==> config.mk <==
export PLATFORM = ihp-sg13g2
export DESIGN_NAME = sevenseg_scan
export DESIGN_NICKNAME = d
export VERILOG_FILES = /design/src/rtl/sevenseg_scan.sv
export SDC_FILE = /design/constraint.sdc
export NUM_CORES = 1
export LEC_CHECK = 0
export ABC_AREA = 1
export BUFFER_PORTS_ARGS = -buffer_cell sg13g2_buf_2
export CORE_MARGIN = 17
export CORE_UTILIZATION = 45
export DETAILED_ROUTE_END_ITERATION = 12
export GPL_ROUTABILITY_DRIVEN = 0
export PLACE_DENSITY_LB_ADDON = 0.2
export SLEW_MARGIN = 20
export SYNTH_ARGS = -nofsm -noshare
export SYNTH_HDL_FRONTEND = slang
export SYNTH_SLANG_ARGS = --single-unit
export TNS_END_PERCENT = 100
==> constraint.sdc <==
create_clock -name clk -period 1.9 [get_ports clk]
set_clock_uncertainty 0.2 [all_clocks]
set_input_delay 0.38 -clock clk [delete_from_list [all_inputs] [get_ports clk]]
set_output_delay 0.38 -clock clk [all_outputs]
set_load 0.05 [all_outputs]
==> src/rtl/sevenseg_scan.sv <==
// sevenseg_scan: hold a 15-bit result tap and time-multiplex it as four hex digits on a common-anode display
module sevenseg_scan #(
  parameter int REFRESH_DIV = 100000,
  parameter int BLANK_CYC = 2000
) (
  input  logic        clk,
  input  logic        reset,
  input  logic [14:0] value,
  input  logic        load,
  input  logic        blank_lz,
  output logic [6:0]  seg,
  output logic        dp,
  output logic [3:0]  an,
  output logic        frame_done
);
  localparam int PW = $clog2(REFRESH_DIV);
  logic [15:0]   hold;
  logic [PW-1:0] pre;
  logic [1:0]    idx;
  logic          wrap;
  logic          blank;
  logic          lz;
  logic [15:0]   upper;
  function automatic logic [6:0] hex(input logic [3:0] n);
    case (n)
      4'h0: hex = 7'h40;
      4'h1: hex = 7'h79;
      4'h2: hex = 7'h24;
      4'h3: hex = 7'h30;
      4'h4: hex = 7'h19;
      4'h5: hex = 7'h12;
      4'h6: hex = 7'h02;
      4'h7: hex = 7'h78;
      4'h8: hex = 7'h00;
      4'h9: hex = 7'h10;
      4'hA: hex = 7'h08;
      4'hB: hex = 7'h03;
      4'hC: hex = 7'h46;
      4'hD: hex = 7'h21;
      4'hE: hex = 7'h06;
      default: hex = 7'h0E;
    endcase
  endfunction
  always_comb begin
    wrap = pre == PW'(REFRESH_DIV - 1);
    blank = pre < PW'(BLANK_CYC);
    upper = hold >> {idx, 2'b00};
    // a digit above the most significant non-zero nibble is dark but keeps its slot
    lz = blank_lz && idx != 2'd0 && upper == 16'd0;
  end
  always_ff @(posedge clk or negedge reset) begin
    if (!reset) begin
      hold <= '0;
      pre <= '0;
      idx <= '0;
    end else begin
      if (load) hold <= {1'b0, value};
      pre <= wrap ? '0 : pre + 1'b1;
      if (wrap) idx <= idx + 1'b1;
    end
  end
  always_ff @(posedge clk or negedge reset) begin
    if (!reset) begin
      seg <= 7'h7F;
      an <= 4'hF;
      frame_done <= 1'b0;
    end else begin
      seg <= blank || lz ? 7'h7F : hex(upper[3:0]);
      an <= blank ? 4'hF : ~(4'b0001 << idx);
      frame_done <= wrap && idx == 2'd3;
    end
  end
  assign dp = 1'b1;
endmodule

==> report_table.html, run 1 <==
<table>
<tr><th>Metric</th><th>Value</th></tr>
<tr><th colspan="2">Synthesis</th></tr>
<tr><td>Post-synth top cells</td><td>46 x sg13g2_dfrbpq_1, 43 x sg13g2_inv_1, 37 x sg13g2_nand2_1</td></tr>
<tr><td>Register area share after synthesis</td><td>57.4%</td></tr>
<tr><td>Most frequent cell after synthesis</td><td>sg13g2_dfrbpq_1</td></tr>
<tr><td>Number of instances in the synthesized netlist</td><td>243</td></tr>
<tr><td>Largest area contributor in the synthesized netlist</td><td>sg13g2_dfrbpq_1</td></tr>
<tr><td>Synthesized Nets</td><td>262</td></tr>
<tr><td>Flops &amp; latches, synth</td><td>46</td></tr>
<tr><td>Average cell area after synthesis</td><td>16.2 um2</td></tr>
<tr><td>Post-synthesis cell type count</td><td>23</td></tr>
<tr><td>Number of warnings printed during yosys synthesis</td><td>1</td></tr>
<tr><td>Fraction of synthesized cell area taken by the top area cell type</td><td>57.4%</td></tr>
<tr><td>Post-synth top flop</td><td>sg13g2_dfrbpq_1</td></tr>
<tr><td>Top area cells in the synthesized netlist</td><td>sg13g2_dfrbpq_1 57%, sg13g2_nand2_1 6.8%, sg13g2_inv_1 6.0%</td></tr>
<tr><td>Combined area of all synthesized cells</td><td>3930 um2</td></tr>
<tr><th colspan="2">Detailed routing</th></tr>
<tr><td>Post-detailed-route wirelength per cell</td><td>19.3 um</td></tr>
<tr><td>Total wire length</td><td>5660 um</td></tr>
<tr><td>DR vias</td><td>1633</td></tr>
<tr><td>Initial drt markers</td><td>58</td></tr>
<tr><td>DRC violation count after routing</td><td>0</td></tr>
<tr><td>Number of nets still failing antenna checks after routing</td><td>0</td></tr>
<tr><td>Avg Vias per Cell</td><td>5.57</td></tr>
<tr><td>Drt first pass iters</td><td>4</td></tr>
<tr><th colspan="2">Worst setup path</th></tr>
<tr><td>Endpoint arrival time on the critical path</td><td>1530 ps</td></tr>
<tr><td>Maximum net fanout on the critical path</td><td>6</td></tr>
<tr><td>CP Class</td><td>flop to flop</td></tr>
<tr><td>Worst setup EP type</td><td>flop</td></tr>
<tr><td>Startpoint types</td><td>flop</td></tr>
<tr><td>Required time worst endpoint</td><td>1790 ps</td></tr>
<tr><th colspan="2">Clock tree</th></tr>
<tr><td>Root buffer cell</td><td>sg13g2_buf_4</td></tr>
<tr><td>Clk sinks</td><td>46</td></tr>
<tr><td>Number of buffers created by CTS</td><td>9</td></tr>
<tr><td>Count of instances resized after the clock tree is built</td><td>0</td></tr>
<tr><td>H-tree Lvls</td><td>3</td></tr>
<tr><td>TritonCTS clock tree</td><td>done</td></tr>
<tr><td>Clock-pin slew reported for the worst setup and hold paths after clock tree synthesis</td><td>40 ps</td></tr>
<tr><td>Later-pin clock latency in the skew report</td><td>230 ps</td></tr>
<tr><td>Quantity of hold-fixing buffers added after cts</td><td>0</td></tr>
<tr><td>Clock Path Buffers</td><td>2</td></tr>
<tr><td>Post-CTS setup buffer count</td><td>0</td></tr>
<tr><th colspan="2">Cells and area</th></tr>
<tr><td>Post-layout net count</td><td>312</td></tr>
<tr><td>Fraction of final layout cells with drive strength greater than 1</td><td>15.4%</td></tr>
<tr><td>Final Cell Area</td><td>4410 um2</td></tr>
<tr><td>Fillers</td><td>522</td></tr>
<tr><td>Antenna cells</td><td>0</td></tr>
<tr><td>Layout overhead on the synthesized area</td><td>12.2%</td></tr>
<tr><th colspan="2">Power</th></tr>
<tr><td>Reported leakage power</td><td>264 nW</td></tr>
<tr><td>Share of power burned in the clock network</td><td>20.6%</td></tr>
<tr><td>Switching fraction of total power</td><td>14.7%</td></tr>
<tr><td>Net load switching power</td><td>0.267 mW</td></tr>
<tr><td>Final Power</td><td>1.81 mW</td></tr>
<tr><td>Sequential fraction of design power</td><td>73.5%</td></tr>
<tr><td>Pint</td><td>1.55 mW</td></tr>
<tr><td>Fraction of power consumed by combinational cells</td><td>5.8%</td></tr>
<tr><td>Power per cell area</td><td>411 nW/um2</td></tr>
<tr><td>Maximum ir drop on the vdd rail</td><td>4.46 mV</td></tr>
<tr><th colspan="2">Place</th></tr>
<tr><td>Cell Area, Placed</td><td>4270 um2</td></tr>
<tr><td>Worst slack, placed</td><td>289 ps</td></tr>
<tr><td>IO buf count</td><td>30</td></tr>
<tr><td>Dpl hpwl</td><td>4460 um</td></tr>
<tr><th colspan="2">Die</th></tr>
<tr><td>Initial core utilization</td><td>46.5%</td></tr>
<tr><td>Total number of placement rows</td><td>24</td></tr>
<tr><td>Chip Width</td><td>127 um</td></tr>
<tr><td>Well Taps</td><td>0</td></tr>
<tr><td>IO Pins</td><td>32</td></tr>
<tr><td>Die Ht</td><td>127 um</td></tr>
<tr><td>Die footprint</td><td>16200 um2</td></tr>
<tr><td>Core area</td><td>8450 um2</td></tr>
<tr><th colspan="2">STA</th></tr>
<tr><td>Setup violators final</td><td>0</td></tr>
<tr><td>Slew Viols, Final</td><td>0</td></tr>
<tr><td>Number of endpoints with negative hold slack in the final report</td><td>0</td></tr>
<tr><td>Share of the clock period used by the worst path after layout</td><td>86.3%</td></tr>
<tr><td>Minimum setup slack in the final design</td><td>261 ps</td></tr>
<tr><td>Number of max-fanout violations in the final report</td><td>0</td></tr>
<tr><td>Fmax</td><td>610 MHz</td></tr>
<tr><td>Time the final worst path needs with I/O delays and setup</td><td>1640 ps</td></tr>
<tr><td>Max transition margin</td><td>90.4%</td></tr>
<tr><td>Measured slew at the worst slew-check pin</td><td>240 ps</td></tr>
<tr><td>Setup TNS</td><td>0 ps</td></tr>
<tr><td>RSZ-0062 raised after global routing</td><td>no</td></tr>
<tr><th colspan="2">Global route</th></tr>
<tr><td>Via count of the first global-routing pass</td><td>1726</td></tr>
<tr><td>Total routing usage reported by global routing</td><td>5.10%</td></tr>
<tr><td>First-pass GRT wire length</td><td>9210 um</td></tr>
<tr><td>Initial antenna violation count</td><td>0</td></tr>
<tr><td>Largest net degree at the start of global routing</td><td>9</td></tr>
<tr><td>Remaining global-route overflow</td><td>0</td></tr>
<tr><th colspan="2">Flow run</th></tr>
<tr><td>Reported max-cap violation count</td><td>0</td></tr>
<tr><th colspan="2">Worst hold path</th></tr>
<tr><td>Worst min-delay path class</td><td>flop to flop</td></tr>
<tr><th colspan="2">Status</th></tr>
<tr><td>Outcome</td><td>completed</td></tr>
</table>
-- final cells by class --
class | instances | area, um2 | area share (%)
Inverter | 44 | 241 | 5.47
Tie cell | 1 | 7.26 | 0.165
Clock buffer | 9 | 131 | 2.96
Timing Repair Buffer | 43 | 370 | 8.40
Clock inverter | 2 | 10.9 | 0.247
Sequential cell | 46 | 2250 | 51.1
Multi-Input combinational cell | 148 | 1400 | 31.6
-- power groups by stage --
stage / combinational, mW / clock (mW) / sequential, mW
2_1_floorplan: 0.0654 / 0 / 1.35
3_3_place_gp: 0.106 / 0 / 1.35
3_5_place_dp: 0.106 / 0 / 1.35
4_1_cts: 0.107 / 0.390 / 1.33
5_1_grt: 0.120 / 0.423 / 1.33
6_report: 0.106 / 0.375 / 1.33
-- placed cells by master, fill, tap and decap left out, types with 9 or more instances in the layout --
| cell type | n |
|---|---|
| sg13g2_dfrbpq_1 | 46 |
| sg13g2_inv_1 | 45 |
| sg13g2_nand2_1 | 37 |
| sg13g2_buf_2 | 32 |
| sg13g2_nor2_1 | 24 |
| sg13g2_o21ai_1 | 17 |
| sg13g2_a21oi_1 | 12 |
| sg13g2_nand3_1 | 12 |
| sg13g2_buf_1 | 11 |
| sg13g2_nor3_1 | 9 |
| sg13g2_buf_4 | 9 |
-- registers in the layout (all words and copies together), names as in the netlist --
signal / count
idx: 2
hold: 15
frame_done: 1
pre: 17
an: 4
seg: 7
-- stage by stage --
step                      instances  hold slack [ps]  utilization [%]
after floorplan                 243             58.9                -
after global placement          282             69.6             50.5
after detailed placement        282             77.6             50.5
after CTS                       293             89.6             52.2
after global routing            293             93.5             52.2
final                           293             86.5             52.2
-- routing by layer --
metal   GRT usage (%)  vias up  wire length [um]
Metal1              -      909                 -
Metal4              0        0                59
Metal3           9.48       14              2910
Metal5              0        -                 0
Metal2           11.0      710              2690
-- critical path: stages, from the launching register on --
cell,delay (ps)
sg13g2_dfrbpq_1,220
sg13g2_inv_1,110
sg13g2_nor2_1,160
sg13g2_inv_1,100
sg13g2_nor2_1,80
sg13g2_nor3_2,80
sg13g2_inv_1,110
sg13g2_nor2_1,60
sg13g2_a21oi_1,180
sg13g2_inv_1,100
sg13g2_nor3_1,90
-- path summary, 6_finish.rpt --
kind | startpoint | endpoint | slack, ps | cells past startpoint
setup / recovery | idx[0]$_DFFE_PN0P_ | seg[4]$_DFF_PN1_ | 260 | 10
hold / removal | pre[0]$_DFF_PN0_ | pre[0]$_DFF_PN0_ | 90 | 1
setup reg to reg | idx[0]$_DFFE_PN0P_ | seg[4]$_DFF_PN1_ | 260 | 10
hold reg to reg | pre[0]$_DFF_PN0_ | pre[0]$_DFF_PN0_ | 90 | 1
max in group asynchronous | reset | hold[5]$_DFFE_PN0P_ | 870 | 3
min in group asynchronous | reset | an[3]$_DFF_PN1_ | 190 | 1
-- logic make-up (layout without fill, tap and decap cells) --
group,Yosys count,count (layout),share of synthesized area (%)
flops,46,46,57.4
mux,8,8,3.70
xor+xnor,9,9,3.33
other cells,1,1,0.185
simple gates,98,98,20.7
buf+inv,48,98,6.93
compound gates,33,33,7.80
No activity file was read; power rests on OpenSTA's default activity.
==> run 2: changes to the inputs <==
CORE_UTILIZATION = 50   (was 45)
==> report_table.html, run 2 (synthesis gave the netlist of run 1 again) <==
<table>
<tr><th>Metric</th><th>Value</th></tr>
<tr><th colspan="2">Die</th></tr>
<tr><td>Die footprint</td><td>15000 um2 (-7.4%)</td></tr>
<tr><td>Total number of placement rows</td><td>22 (-8.3%)</td></tr>
<tr><td>IO Pins</td><td>32 (unchanged)</td></tr>
<tr><td>Well Taps</td><td>0 (unchanged)</td></tr>
<tr><td>Initial core utilization</td><td>53.5% (+7.0 points)</td></tr>
<tr><td>Core area</td><td>7340 um2 (-13%)</td></tr>
<tr><td>Die Ht</td><td>123 um (-3.8%)</td></tr>
<tr><td>Chip Width</td><td>123 um (-3.8%)</td></tr>
<tr><th colspan="2">Worst setup path</th></tr>
<tr><td>Most numerous cell on the critical path</td><td>sg13g2_nand3_1</td></tr>
<tr><td>CP Class</td><td>flop to flop</td></tr>
<tr><td>Slowest Stage Delay on Critical Path</td><td>260 ps (+40 ps)</td></tr>
<tr><td>Startpoint types</td><td>flop</td></tr>
<tr><td>Endpoint arrival time on the critical path</td><td>1580 ps (+50 ps)</td></tr>
<tr><td>List of cells traversed by the critical path</td><td>nand3_1, nor3_2, nand4_1, nor3_2, nand3_1, nand3_1, nand2_1</td></tr>
<tr><td>Worst setup EP type</td><td>flop</td></tr>
<tr><td>Maximum net fanout on the critical path</td><td>5 (-1)</td></tr>
<tr><td>CP max-delay cell</td><td>sg13g2_nand4_1</td></tr>
<tr><td>Origin of the worst setup path</td><td>pre[0]$_DFF_PN0_</td></tr>
<tr><td>Required time worst endpoint</td><td>1810 ps (+20 ps)</td></tr>
<tr><td>Beginning of the worst register-to-register path</td><td>pre[0]$_DFF_PN0_</td></tr>
<tr><th colspan="2">Power</th></tr>
<tr><td>Maximum ir drop on the vdd rail</td><td>3.50 mV (-21%)</td></tr>
<tr><td>Power per cell area</td><td>413 nW/um2 (+0.35%)</td></tr>
<tr><td>Reported leakage power</td><td>201 nW (-24%)</td></tr>
<tr><th colspan="2">STA</th></tr>
<tr><td>Slew Viols, Final</td><td>0 (unchanged)</td></tr>
<tr><td>Time the final worst path needs with I/O delays and setup</td><td>1670 ps (+27.4 ps)</td></tr>
<tr><td>RSZ-0062 raised after global routing</td><td>no</td></tr>
<tr><td>Share of the clock period used by the worst path after layout</td><td>87.7% (+1.4 points)</td></tr>
<tr><td>Setup TNS</td><td>0 ps (unchanged)</td></tr>
<tr><td>Fmax</td><td>600 MHz (-1.6%)</td></tr>
<tr><td>Setup violators final</td><td>0 (unchanged)</td></tr>
<tr><td>Max transition margin</td><td>89.3% (-1.1 points)</td></tr>
<tr><td>Measured slew at the worst slew-check pin</td><td>268 ps (+27.9 ps)</td></tr>
<tr><td>Number of max-fanout violations in the final report</td><td>0 (unchanged)</td></tr>
<tr><td>Number of endpoints with negative hold slack in the final report</td><td>0 (unchanged)</td></tr>
<tr><th colspan="2">Detailed routing</th></tr>
<tr><td>Avg Vias per Cell</td><td>5.69 (+2.0%)</td></tr>
<tr><td>Number of nets still failing antenna checks after routing</td><td>0 (unchanged)</td></tr>
<tr><td>Topmost layer with routed signal wires</td><td>Metal4</td></tr>
<tr><td>Total length of routed Metal3 wires</td><td>2760 um (-5.1%)</td></tr>
<tr><td>Drt first pass iters</td><td>4 (unchanged)</td></tr>
<tr><td>DR vias</td><td>1649 (+0.98%)</td></tr>
<tr><td>DRT Metal2 WL</td><td>2880 um (+7.3%)</td></tr>
<tr><td>Total Metal4 wirelength after detailed routing</td><td>76 um (+29%)</td></tr>
<tr><td>DRC violation count after routing</td><td>0 (unchanged)</td></tr>
<tr><td>Initial drt markers</td><td>58 (unchanged)</td></tr>
<tr><td>Total wire length</td><td>5720 um (+1.1%)</td></tr>
<tr><td>Post-detailed-route wirelength per cell</td><td>19.7 um (+2.2%)</td></tr>
<tr><th colspan="2">Clock tree</th></tr>
<tr><td>Clock-pin slew reported for the worst setup and hold paths after clock tree synthesis</td><td>40 ps (about the same)</td></tr>
<tr><td>H-tree Lvls</td><td>3 (unchanged)</td></tr>
<tr><td>Number of buffers created by CTS</td><td>9 (unchanged)</td></tr>
<tr><td>Count of instances resized after the clock tree is built</td><td>0 (unchanged)</td></tr>
<tr><td>Post-CTS setup buffer count</td><td>0 (unchanged)</td></tr>
<tr><td>Clock Path Buffers</td><td>2 (unchanged)</td></tr>
<tr><td>Later-pin clock latency in the skew report</td><td>230 ps (about the same)</td></tr>
<tr><td>Clk sinks</td><td>46 (unchanged)</td></tr>
<tr><td>TritonCTS clock tree</td><td>done</td></tr>
<tr><td>Quantity of hold-fixing buffers added after cts</td><td>0 (unchanged)</td></tr>
<tr><td>Root buffer cell</td><td>sg13g2_buf_4</td></tr>
<tr><th colspan="2">Cells and area</th></tr>
<tr><td>Layout overhead on the synthesized area</td><td>11.7%</td></tr>
<tr><td>Commonest non-fill, non-tap cells in the layout</td><td>46 x sg13g2_dfrbpq_1, 45 x sg13g2_inv_1, 37 x sg13g2_nand2_1, 33 x sg13g2_buf_2, 24 x sg13g2_nor2_1</td></tr>
<tr><td>Registers with the most flip-flops</td><td>pre: 17 flops, hold: 15 flops, seg: 7 flops</td></tr>
<tr><td>Final Util</td><td>59.8% (+7.6 points)</td></tr>
<tr><td>Fillers</td><td>406 (-22%)</td></tr>
<tr><td>Number of flip-flops under the largest register name</td><td>17 (unchanged)</td></tr>
<tr><td>Register cell area after layout</td><td>2250 um2 (unchanged)</td></tr>
<tr><td>Fraction of final layout cells with drive strength greater than 1</td><td>15.9% (+0.50 points)</td></tr>
<tr><td>Top register by number of flip-flops</td><td>pre</td></tr>
<tr><td>Area occupied by multi-input gates</td><td>1400 um2 (unchanged)</td></tr>
<tr><td>Leading cell type in the layout, fill and taps excluded</td><td>sg13g2_dfrbpq_1</td></tr>
<tr><td>Post-layout net count</td><td>309 (-0.96%)</td></tr>
<tr><td>Post-Layout Cell Count</td><td>290 (-1.0%)</td></tr>
<tr><td>Antenna cells</td><td>0 (unchanged)</td></tr>
<tr><th colspan="2">Global route</th></tr>
<tr><td>Total routing usage reported by global routing</td><td>5.54% (+0.44 points)</td></tr>
<tr><td>Remaining global-route overflow</td><td>0 (unchanged)</td></tr>
<tr><td>Via count of the first global-routing pass</td><td>1763 (+2.1%)</td></tr>
<tr><td>First-pass GRT wire length</td><td>9530 um (+3.4%)</td></tr>
<tr><td>Initial antenna violation count</td><td>0 (unchanged)</td></tr>
<tr><td>Largest net degree at the start of global routing</td><td>9 (unchanged)</td></tr>
<tr><th colspan="2">Place</th></tr>
<tr><td>IO buf count</td><td>30 (unchanged)</td></tr>
<tr><td>Dpl hpwl</td><td>4490 um (+0.70%)</td></tr>
<tr><td>Placed instance count</td><td>279 (-1.1%)</td></tr>
<tr><th colspan="2">Flow run</th></tr>
<tr><td>Reported max-cap violation count</td><td>0 (unchanged)</td></tr>
<tr><th colspan="2">Worst hold path</th></tr>
<tr><td>Hold path start</td><td>pre[12]$_DFF_PN0_</td></tr>
<tr><td>Worst min-delay path class</td><td>flop to flop</td></tr>
<tr><th colspan="2">Status</th></tr>
<tr><td>Outcome</td><td>completed</td></tr>
</table>
run 2: changes by cell type in the layout (fill, tap and decap cells not counted):
| cell | previous run | this run |
|---|---|---|
| sg13g2_buf_1 | 11 | 7 |
| sg13g2_buf_2 | 32 | 33 |
run 2: worst max-delay path: cells and delay by family, from the launching register on:
| family | cells | cell delay [ps] |
|---|---|---|
| DFF | 1 | 220 |
| and+or+nand+nor | 7 | 1130 |
run 2: worst paths after layout:
kind | endpoint | slack [ps] | depth (start not counted)
min in group asynchronous | hold[2]$_DFFE_PN0P_ | 200 | 1
min | pre[12]$_DFF_PN0_ | 80 | 1
max in group asynchronous | pre[5]$_DFF_PN0_ | 920 | 3
max | pre[16]$_DFF_PN0_ | 230 | 7
max reg2reg | pre[16]$_DFF_PN0_ | 230 | 7
min reg2reg | pre[12]$_DFF_PN0_ | 80 | 1
run 2: layout make-up:
class | count | area share (%)
Clock buffer | 9 | 2.98
Clock inverter | 2 | 0.248
Inverter | 44 | 5.50
Multi-Input combinational cell | 148 | 31.8
Sequential cell | 46 | 51.3
Tie cell | 1 | 0.165
Timing Repair Buffer | 40 | 7.98
run 2: routing by layer:
layer	global-route usage (%)	up-vias
Metal2	13.2	718
Metal4	0	0
Metal1	-	900
Metal5	0	-
Metal3	9.43	31
run 2: per-stage QoR:
| step | area [um2] | hold WS (ps) | setup slack [ps] | power, mW |
|---|---|---|---|---|
| 2_1_floorplan | 3930 | 58.9 | 497 | 1.41 |
| 3_3_place_gp | 4250 | 71.0 | 298 | 1.45 |
| 3_5_place_dp | 4250 | 71.9 | 274 | 1.45 |
| 4_1_cts | 4390 | 84.4 | 263 | 1.82 |
| 5_1_grt | 4390 | 88.6 | 101 | 1.87 |
| 6_report | 4390 | 81.3 | 234 | 1.81 |
run 2: power breakdown:
group	internal, mW	switching, mW
Clock	0.177	0.195
Sequential	1.32	0.00911
Combinational	0.0436	0.0618
==> run 3: changes to the inputs <==
ABC_AREA = 0   (was 1)
GPL_ROUTABILITY_DRIVEN = unset   (was 0)
==> report_table.html, run 3 <==
<table>
<tr><th>Metric</th><th>Value</th></tr>
<tr><th colspan="2">STA</th></tr>
<tr><td>Number of max-fanout violations in the final report</td><td>0 (unchanged)</td></tr>
<tr><td>Number of endpoints with negative hold slack in the final report</td><td>0 (unchanged)</td></tr>
<tr><td>Fmax</td><td>589 MHz (-1.8%)</td></tr>
<tr><td>Max transition margin</td><td>83.3% (-6.0 points)</td></tr>
<tr><td>Slew Viols, Final</td><td>0 (unchanged)</td></tr>
<tr><td>RSZ-0062 raised after global routing</td><td>no</td></tr>
<tr><td>Share of the clock period used by the worst path after layout</td><td>89.3% (+1.6 points)</td></tr>
<tr><td>Setup violators final</td><td>0 (unchanged)</td></tr>
<tr><td>Setup TNS</td><td>0 ps (unchanged)</td></tr>
<tr><td>Measured slew at the worst slew-check pin</td><td>418 ps (+150 ps)</td></tr>
<tr><td>Time the final worst path needs with I/O delays and setup</td><td>1700 ps (+30.8 ps)</td></tr>
<tr><td>Minimum setup slack in the final design</td><td>203 ps (-30.8 ps)</td></tr>
<tr><th colspan="2">Synthesis</th></tr>
<tr><td>Fraction of synthesized cell area taken by the top area cell type</td><td>56.2% (-1.1 points)</td></tr>
<tr><td>Top area cells in the synthesized netlist</td><td>sg13g2_dfrbpq_1 56%, sg13g2_mux2_1 7.7%, sg13g2_xnor2_1 4.3%</td></tr>
<tr><td>Flops &amp; latches, synth</td><td>46 (unchanged)</td></tr>
<tr><td>Synthesized Nets</td><td>225 (-14%)</td></tr>
<tr><td>Post-synthesis cell type count</td><td>29 (+26%)</td></tr>
<tr><td>Post-synth top cells</td><td>46 x sg13g2_dfrbpq_1, 23 x sg13g2_inv_1, 17 x sg13g2_mux2_1</td></tr>
<tr><td>Most frequent cell after synthesis</td><td>sg13g2_dfrbpq_1</td></tr>
<tr><td>Number of instances in the synthesized netlist</td><td>206 (-15%)</td></tr>
<tr><td>Combined area of all synthesized cells</td><td>4010 um2 (+2.0%)</td></tr>
<tr><td>Largest area contributor in the synthesized netlist</td><td>sg13g2_dfrbpq_1</td></tr>
<tr><td>Register area share after synthesis</td><td>56.2% (-1.1 points)</td></tr>
<tr><td>Number of warnings printed during yosys synthesis</td><td>1 (unchanged)</td></tr>
<tr><td>Average cell area after synthesis</td><td>19.5 um2 (+20%)</td></tr>
<tr><td>Post-synth top flop</td><td>sg13g2_dfrbpq_1</td></tr>
<tr><th colspan="2">Clock tree</th></tr>
<tr><td>Clock Path Buffers</td><td>2 (unchanged)</td></tr>
<tr><td>H-tree Lvls</td><td>3 (unchanged)</td></tr>
<tr><td>Post-CTS setup buffer count</td><td>0 (unchanged)</td></tr>
<tr><td>Later-pin clock latency in the skew report</td><td>220 ps (about the same)</td></tr>
<tr><td>Clock-pin slew reported for the worst setup and hold paths after clock tree synthesis</td><td>40 ps (about the same)</td></tr>
<tr><td>Root buffer cell</td><td>sg13g2_buf_4</td></tr>
<tr><td>Number of buffers created by CTS</td><td>9 (unchanged)</td></tr>
<tr><td>Quantity of hold-fixing buffers added after cts</td><td>0 (unchanged)</td></tr>
<tr><td>Count of instances resized after the clock tree is built</td><td>0 (unchanged)</td></tr>
<tr><td>Clk sinks</td><td>46 (unchanged)</td></tr>
<tr><td>TritonCTS clock tree</td><td>done</td></tr>
<tr><th colspan="2">Cells and area</th></tr>
<tr><td>Fraction of final layout cells with drive strength greater than 1</td><td>16.5% (+0.68 points)</td></tr>
<tr><td>Fillers</td><td>412 (+1.5%)</td></tr>
<tr><td>Top register by number of flip-flops</td><td>pre</td></tr>
<tr><td>Antenna cells</td><td>0 (unchanged)</td></tr>
<tr><td>Registers with the most flip-flops</td><td>pre: 17 flops, hold: 15 flops, seg: 7 flops</td></tr>
<tr><td>Leading cell type in the layout, fill and taps excluded</td><td>sg13g2_dfrbpq_1</td></tr>
<tr><td>Commonest non-fill, non-tap cells in the layout</td><td>46 x sg13g2_dfrbpq_1, 31 x sg13g2_buf_2, 25 x sg13g2_inv_1, 21 x sg13g2_buf_1, 17 x sg13g2_mux2_1</td></tr>
<tr><td>Post-layout net count</td><td>279 (-9.7%)</td></tr>
<tr><td>Number of flip-flops under the largest register name</td><td>17 (unchanged)</td></tr>
<tr><td>Final Cell Area</td><td>4500 um2 (+2.6%)</td></tr>
<tr><td>Layout overhead on the synthesized area</td><td>12.3%</td></tr>
<tr><th colspan="2">Worst setup path</th></tr>
<tr><td>Number of buffer and inverter instances along the worst setup path</td><td>0 (unchanged)</td></tr>
<tr><td>Worst setup EP type</td><td>flop</td></tr>
<tr><td>Endpoint arrival time on the critical path</td><td>1610 ps (+30 ps)</td></tr>
<tr><td>Startpoint types</td><td>flop</td></tr>
<tr><td>Family with the most delay on the worst path</td><td>simple AND/OR/NAND/NOR gates</td></tr>
<tr><td>CP Class</td><td>flop to flop</td></tr>
<tr><td>Required time worst endpoint</td><td>1810 ps (about the same)</td></tr>
<tr><td>List of cells traversed by the critical path</td><td>mux4_1, or2_1, nor4_1, a221oi_1, nor2b_1</td></tr>
<tr><td>Slowest Stage Delay on Critical Path</td><td>340 ps (+80 ps)</td></tr>
<tr><td>Maximum net fanout on the critical path</td><td>7 (+2)</td></tr>
<tr><td>CP max-delay cell</td><td>sg13g2_mux4_1</td></tr>
<tr><th colspan="2">Detailed routing</th></tr>
<tr><td>DRC violation count after routing</td><td>0 (unchanged)</td></tr>
<tr><td>Number of nets still failing antenna checks after routing</td><td>0 (unchanged)</td></tr>
<tr><td>Post-detailed-route wirelength per cell</td><td>20.6 um (+4.3%)</td></tr>
<tr><td>Total wire length</td><td>5350 um (-6.4%)</td></tr>
<tr><td>Avg Vias per Cell</td><td>5.78 (+1.7%)</td></tr>
<tr><td>Initial drt markers</td><td>105 (+81%)</td></tr>
<tr><td>DR vias</td><td>1503 (-8.9%)</td></tr>
<tr><td>Drt first pass iters</td><td>4 (unchanged)</td></tr>
<tr><th colspan="2">Place</th></tr>
<tr><td>Routability congestion estimate from global placement</td><td>0.494</td></tr>
<tr><td>Cell Area, Placed</td><td>4360 um2 (+2.6%)</td></tr>
<tr><td>Dpl hpwl</td><td>4190 um (-6.7%)</td></tr>
<tr><td>Worst slack, placed</td><td>225 ps (-49.0 ps)</td></tr>
<tr><td>IO buf count</td><td>30 (unchanged)</td></tr>
<tr><th colspan="2">Global route</th></tr>
<tr><td>Via count of the first global-routing pass</td><td>1635 (-7.3%)</td></tr>
<tr><td>Largest net degree at the start of global routing</td><td>9 (unchanged)</td></tr>
<tr><td>Metal2 track demand over resource in global routing</td><td>12.9% (-0.26 points)</td></tr>
<tr><td>Initial antenna violation count</td><td>0 (unchanged)</td></tr>
<tr><td>First-pass GRT wire length</td><td>9100 um (-4.5%)</td></tr>
<tr><td>Remaining global-route overflow</td><td>0 (unchanged)</td></tr>
<tr><td>Metal4 layer usage reported by global route</td><td>0% (unchanged)</td></tr>
<tr><td>GR peak layer</td><td>Metal2</td></tr>
<tr><td>Global routing usage on Metal3</td><td>8.91% (-0.52 points)</td></tr>
<tr><td>Total routing usage reported by global routing</td><td>5.33% (-0.21 points)</td></tr>
<tr><th colspan="2">Flow run</th></tr>
<tr><td>Reported max-cap violation count</td><td>0 (unchanged)</td></tr>
<tr><th colspan="2">Power</th></tr>
<tr><td>Share of power burned in the clock network</td><td>20.2% (-0.4 points)</td></tr>
<tr><td>Switching fraction of total power</td><td>14.4% (-0.26 points)</td></tr>
<tr><td>Sequential fraction of design power</td><td>73.4% (-0.2 points)</td></tr>
<tr><td>Reported leakage power</td><td>223 nW (+11%)</td></tr>
<tr><td>Pint</td><td>1.56 mW (+0.98%)</td></tr>
<tr><td>Power per cell area</td><td>405 nW/um2 (-1.8%)</td></tr>
<tr><td>Maximum ir drop on the vdd rail</td><td>2.29 mV (-35%)</td></tr>
<tr><td>Final Power</td><td>1.82 mW (+0.67%)</td></tr>
<tr><td>Net load switching power</td><td>0.263 mW (-1.1%)</td></tr>
<tr><td>Fraction of power consumed by combinational cells</td><td>6.4% (+0.6 points)</td></tr>
<tr><th colspan="2">Die</th></tr>
<tr><td>Well Taps</td><td>0 (unchanged)</td></tr>
<tr><td>Total number of placement rows</td><td>23 (+4.5%)</td></tr>
<tr><td>Die footprint</td><td>15300 um2 (+1.5%)</td></tr>
<tr><td>Core area</td><td>7720 um2 (+5.1%)</td></tr>
<tr><td>Initial core utilization</td><td>51.9% (-1.6 points)</td></tr>
<tr><td>IO Pins</td><td>32 (unchanged)</td></tr>
<tr><td>Die Ht</td><td>124 um (+0.73%)</td></tr>
<tr><td>Chip Width</td><td>124 um (+0.73%)</td></tr>
<tr><th colspan="2">Status</th></tr>
<tr><td>Outcome</td><td>completed</td></tr>
<tr><th colspan="2">Worst hold path</th></tr>
<tr><td>Worst min-delay path class</td><td>flop to flop</td></tr>
</table>
-- run 3: cell types whose count changed after synthesis, sizes merged, moves of 6 or more --
cell,change
nand2,-25
inv,-21
nor2,-11
mux2,+9
o21ai,-9
a21oi,-7
nand3,-6
nor3,-6
-- run 3: through the flow --
stage / std cells / util, % / hold WS (ps)
after detailed placement: 249 / 56.5 / 81.2
after global routing: 260 / 58.3 / 108
after floorplan: 206 / - / 60.5
final: 260 / 58.3 / 93.1
after global placement: 249 / 56.5 / 78.0
after CTS: 260 / 58.3 / 96.0
-- run 3: kinds of logic (layout without fill, tap and decap cells) --
family	count (synthesis)	in the layout	synth area share (%)
AO/OA/AOI/OAI	20	20	5.20
XOR/XNOR	18	18	6.52
buffers and inverters	32	86	5.16
flip-flops	46	46	56.2
multiplexers	20	20	10.5
other	1	1	0.181
AND/OR/NAND/NOR	69	69	16.2
-- run 3: final timing paths --
path | from | end | slack (ps) | cells past startpoint
max | idx[0]$_DFFE_PN0P_ | seg[6]$_DFF_PN1_ | 200 | 5
min | pre[10]$_DFF_PN0_ | pre[10]$_DFF_PN0_ | 90 | 2
max reg2reg | idx[0]$_DFFE_PN0P_ | seg[6]$_DFF_PN1_ | 200 | 5
min reg2reg | pre[10]$_DFF_PN0_ | pre[10]$_DFF_PN0_ | 90 | 2
max in group asynchronous | reset | hold[0]$_DFFE_PN0P_ | 890 | 3
min in group asynchronous | reset | pre[3]$_DFF_PN0_ | 190 | 1
-- run 3: power groups by stage --
stage / Clock (mW) / Sequential, mW / Combinational [mW]
after floorplan: 0 / 1.35 / 0.0774
after global placement: 0 / 1.36 / 0.117
after detailed placement: 0 / 1.36 / 0.116
after CTS: 0.384 / 1.34 / 0.116
after global routing: 0.426 / 1.34 / 0.131
final: 0.368 / 1.34 / 0.116
-- run 3: area by class of cell --
| cell class | instances | area (um2) | share of cell area (%) |
|---|---|---|---|
| clock buffer | 9 | 131 | 2.90 |
| clock inverter | 2 | 10.9 | 0.242 |
| inverter | 23 | 125 | 2.78 |
| multi-input combinational | 127 | 1540 | 34.2 |
| sequential | 46 | 2250 | 50.1 |
| tie | 1 | 7.26 | 0.161 |
| timing repair buffer | 52 | 434 | 9.63 |
-- run 3: tightest hold or removal path: stages (launching register included) --
cell             delay (ps)
sg13g2_dfrbpq_1         180
sg13g2_a21oi_1           50
sg13g2_nor3_1            30
-- run 3: metal layers --
metal   share of wire (%)  wire length, um
Metal3                 48             2580
Metal5                  0                0
Metal2                 50             2700
Metal4                1.3               71
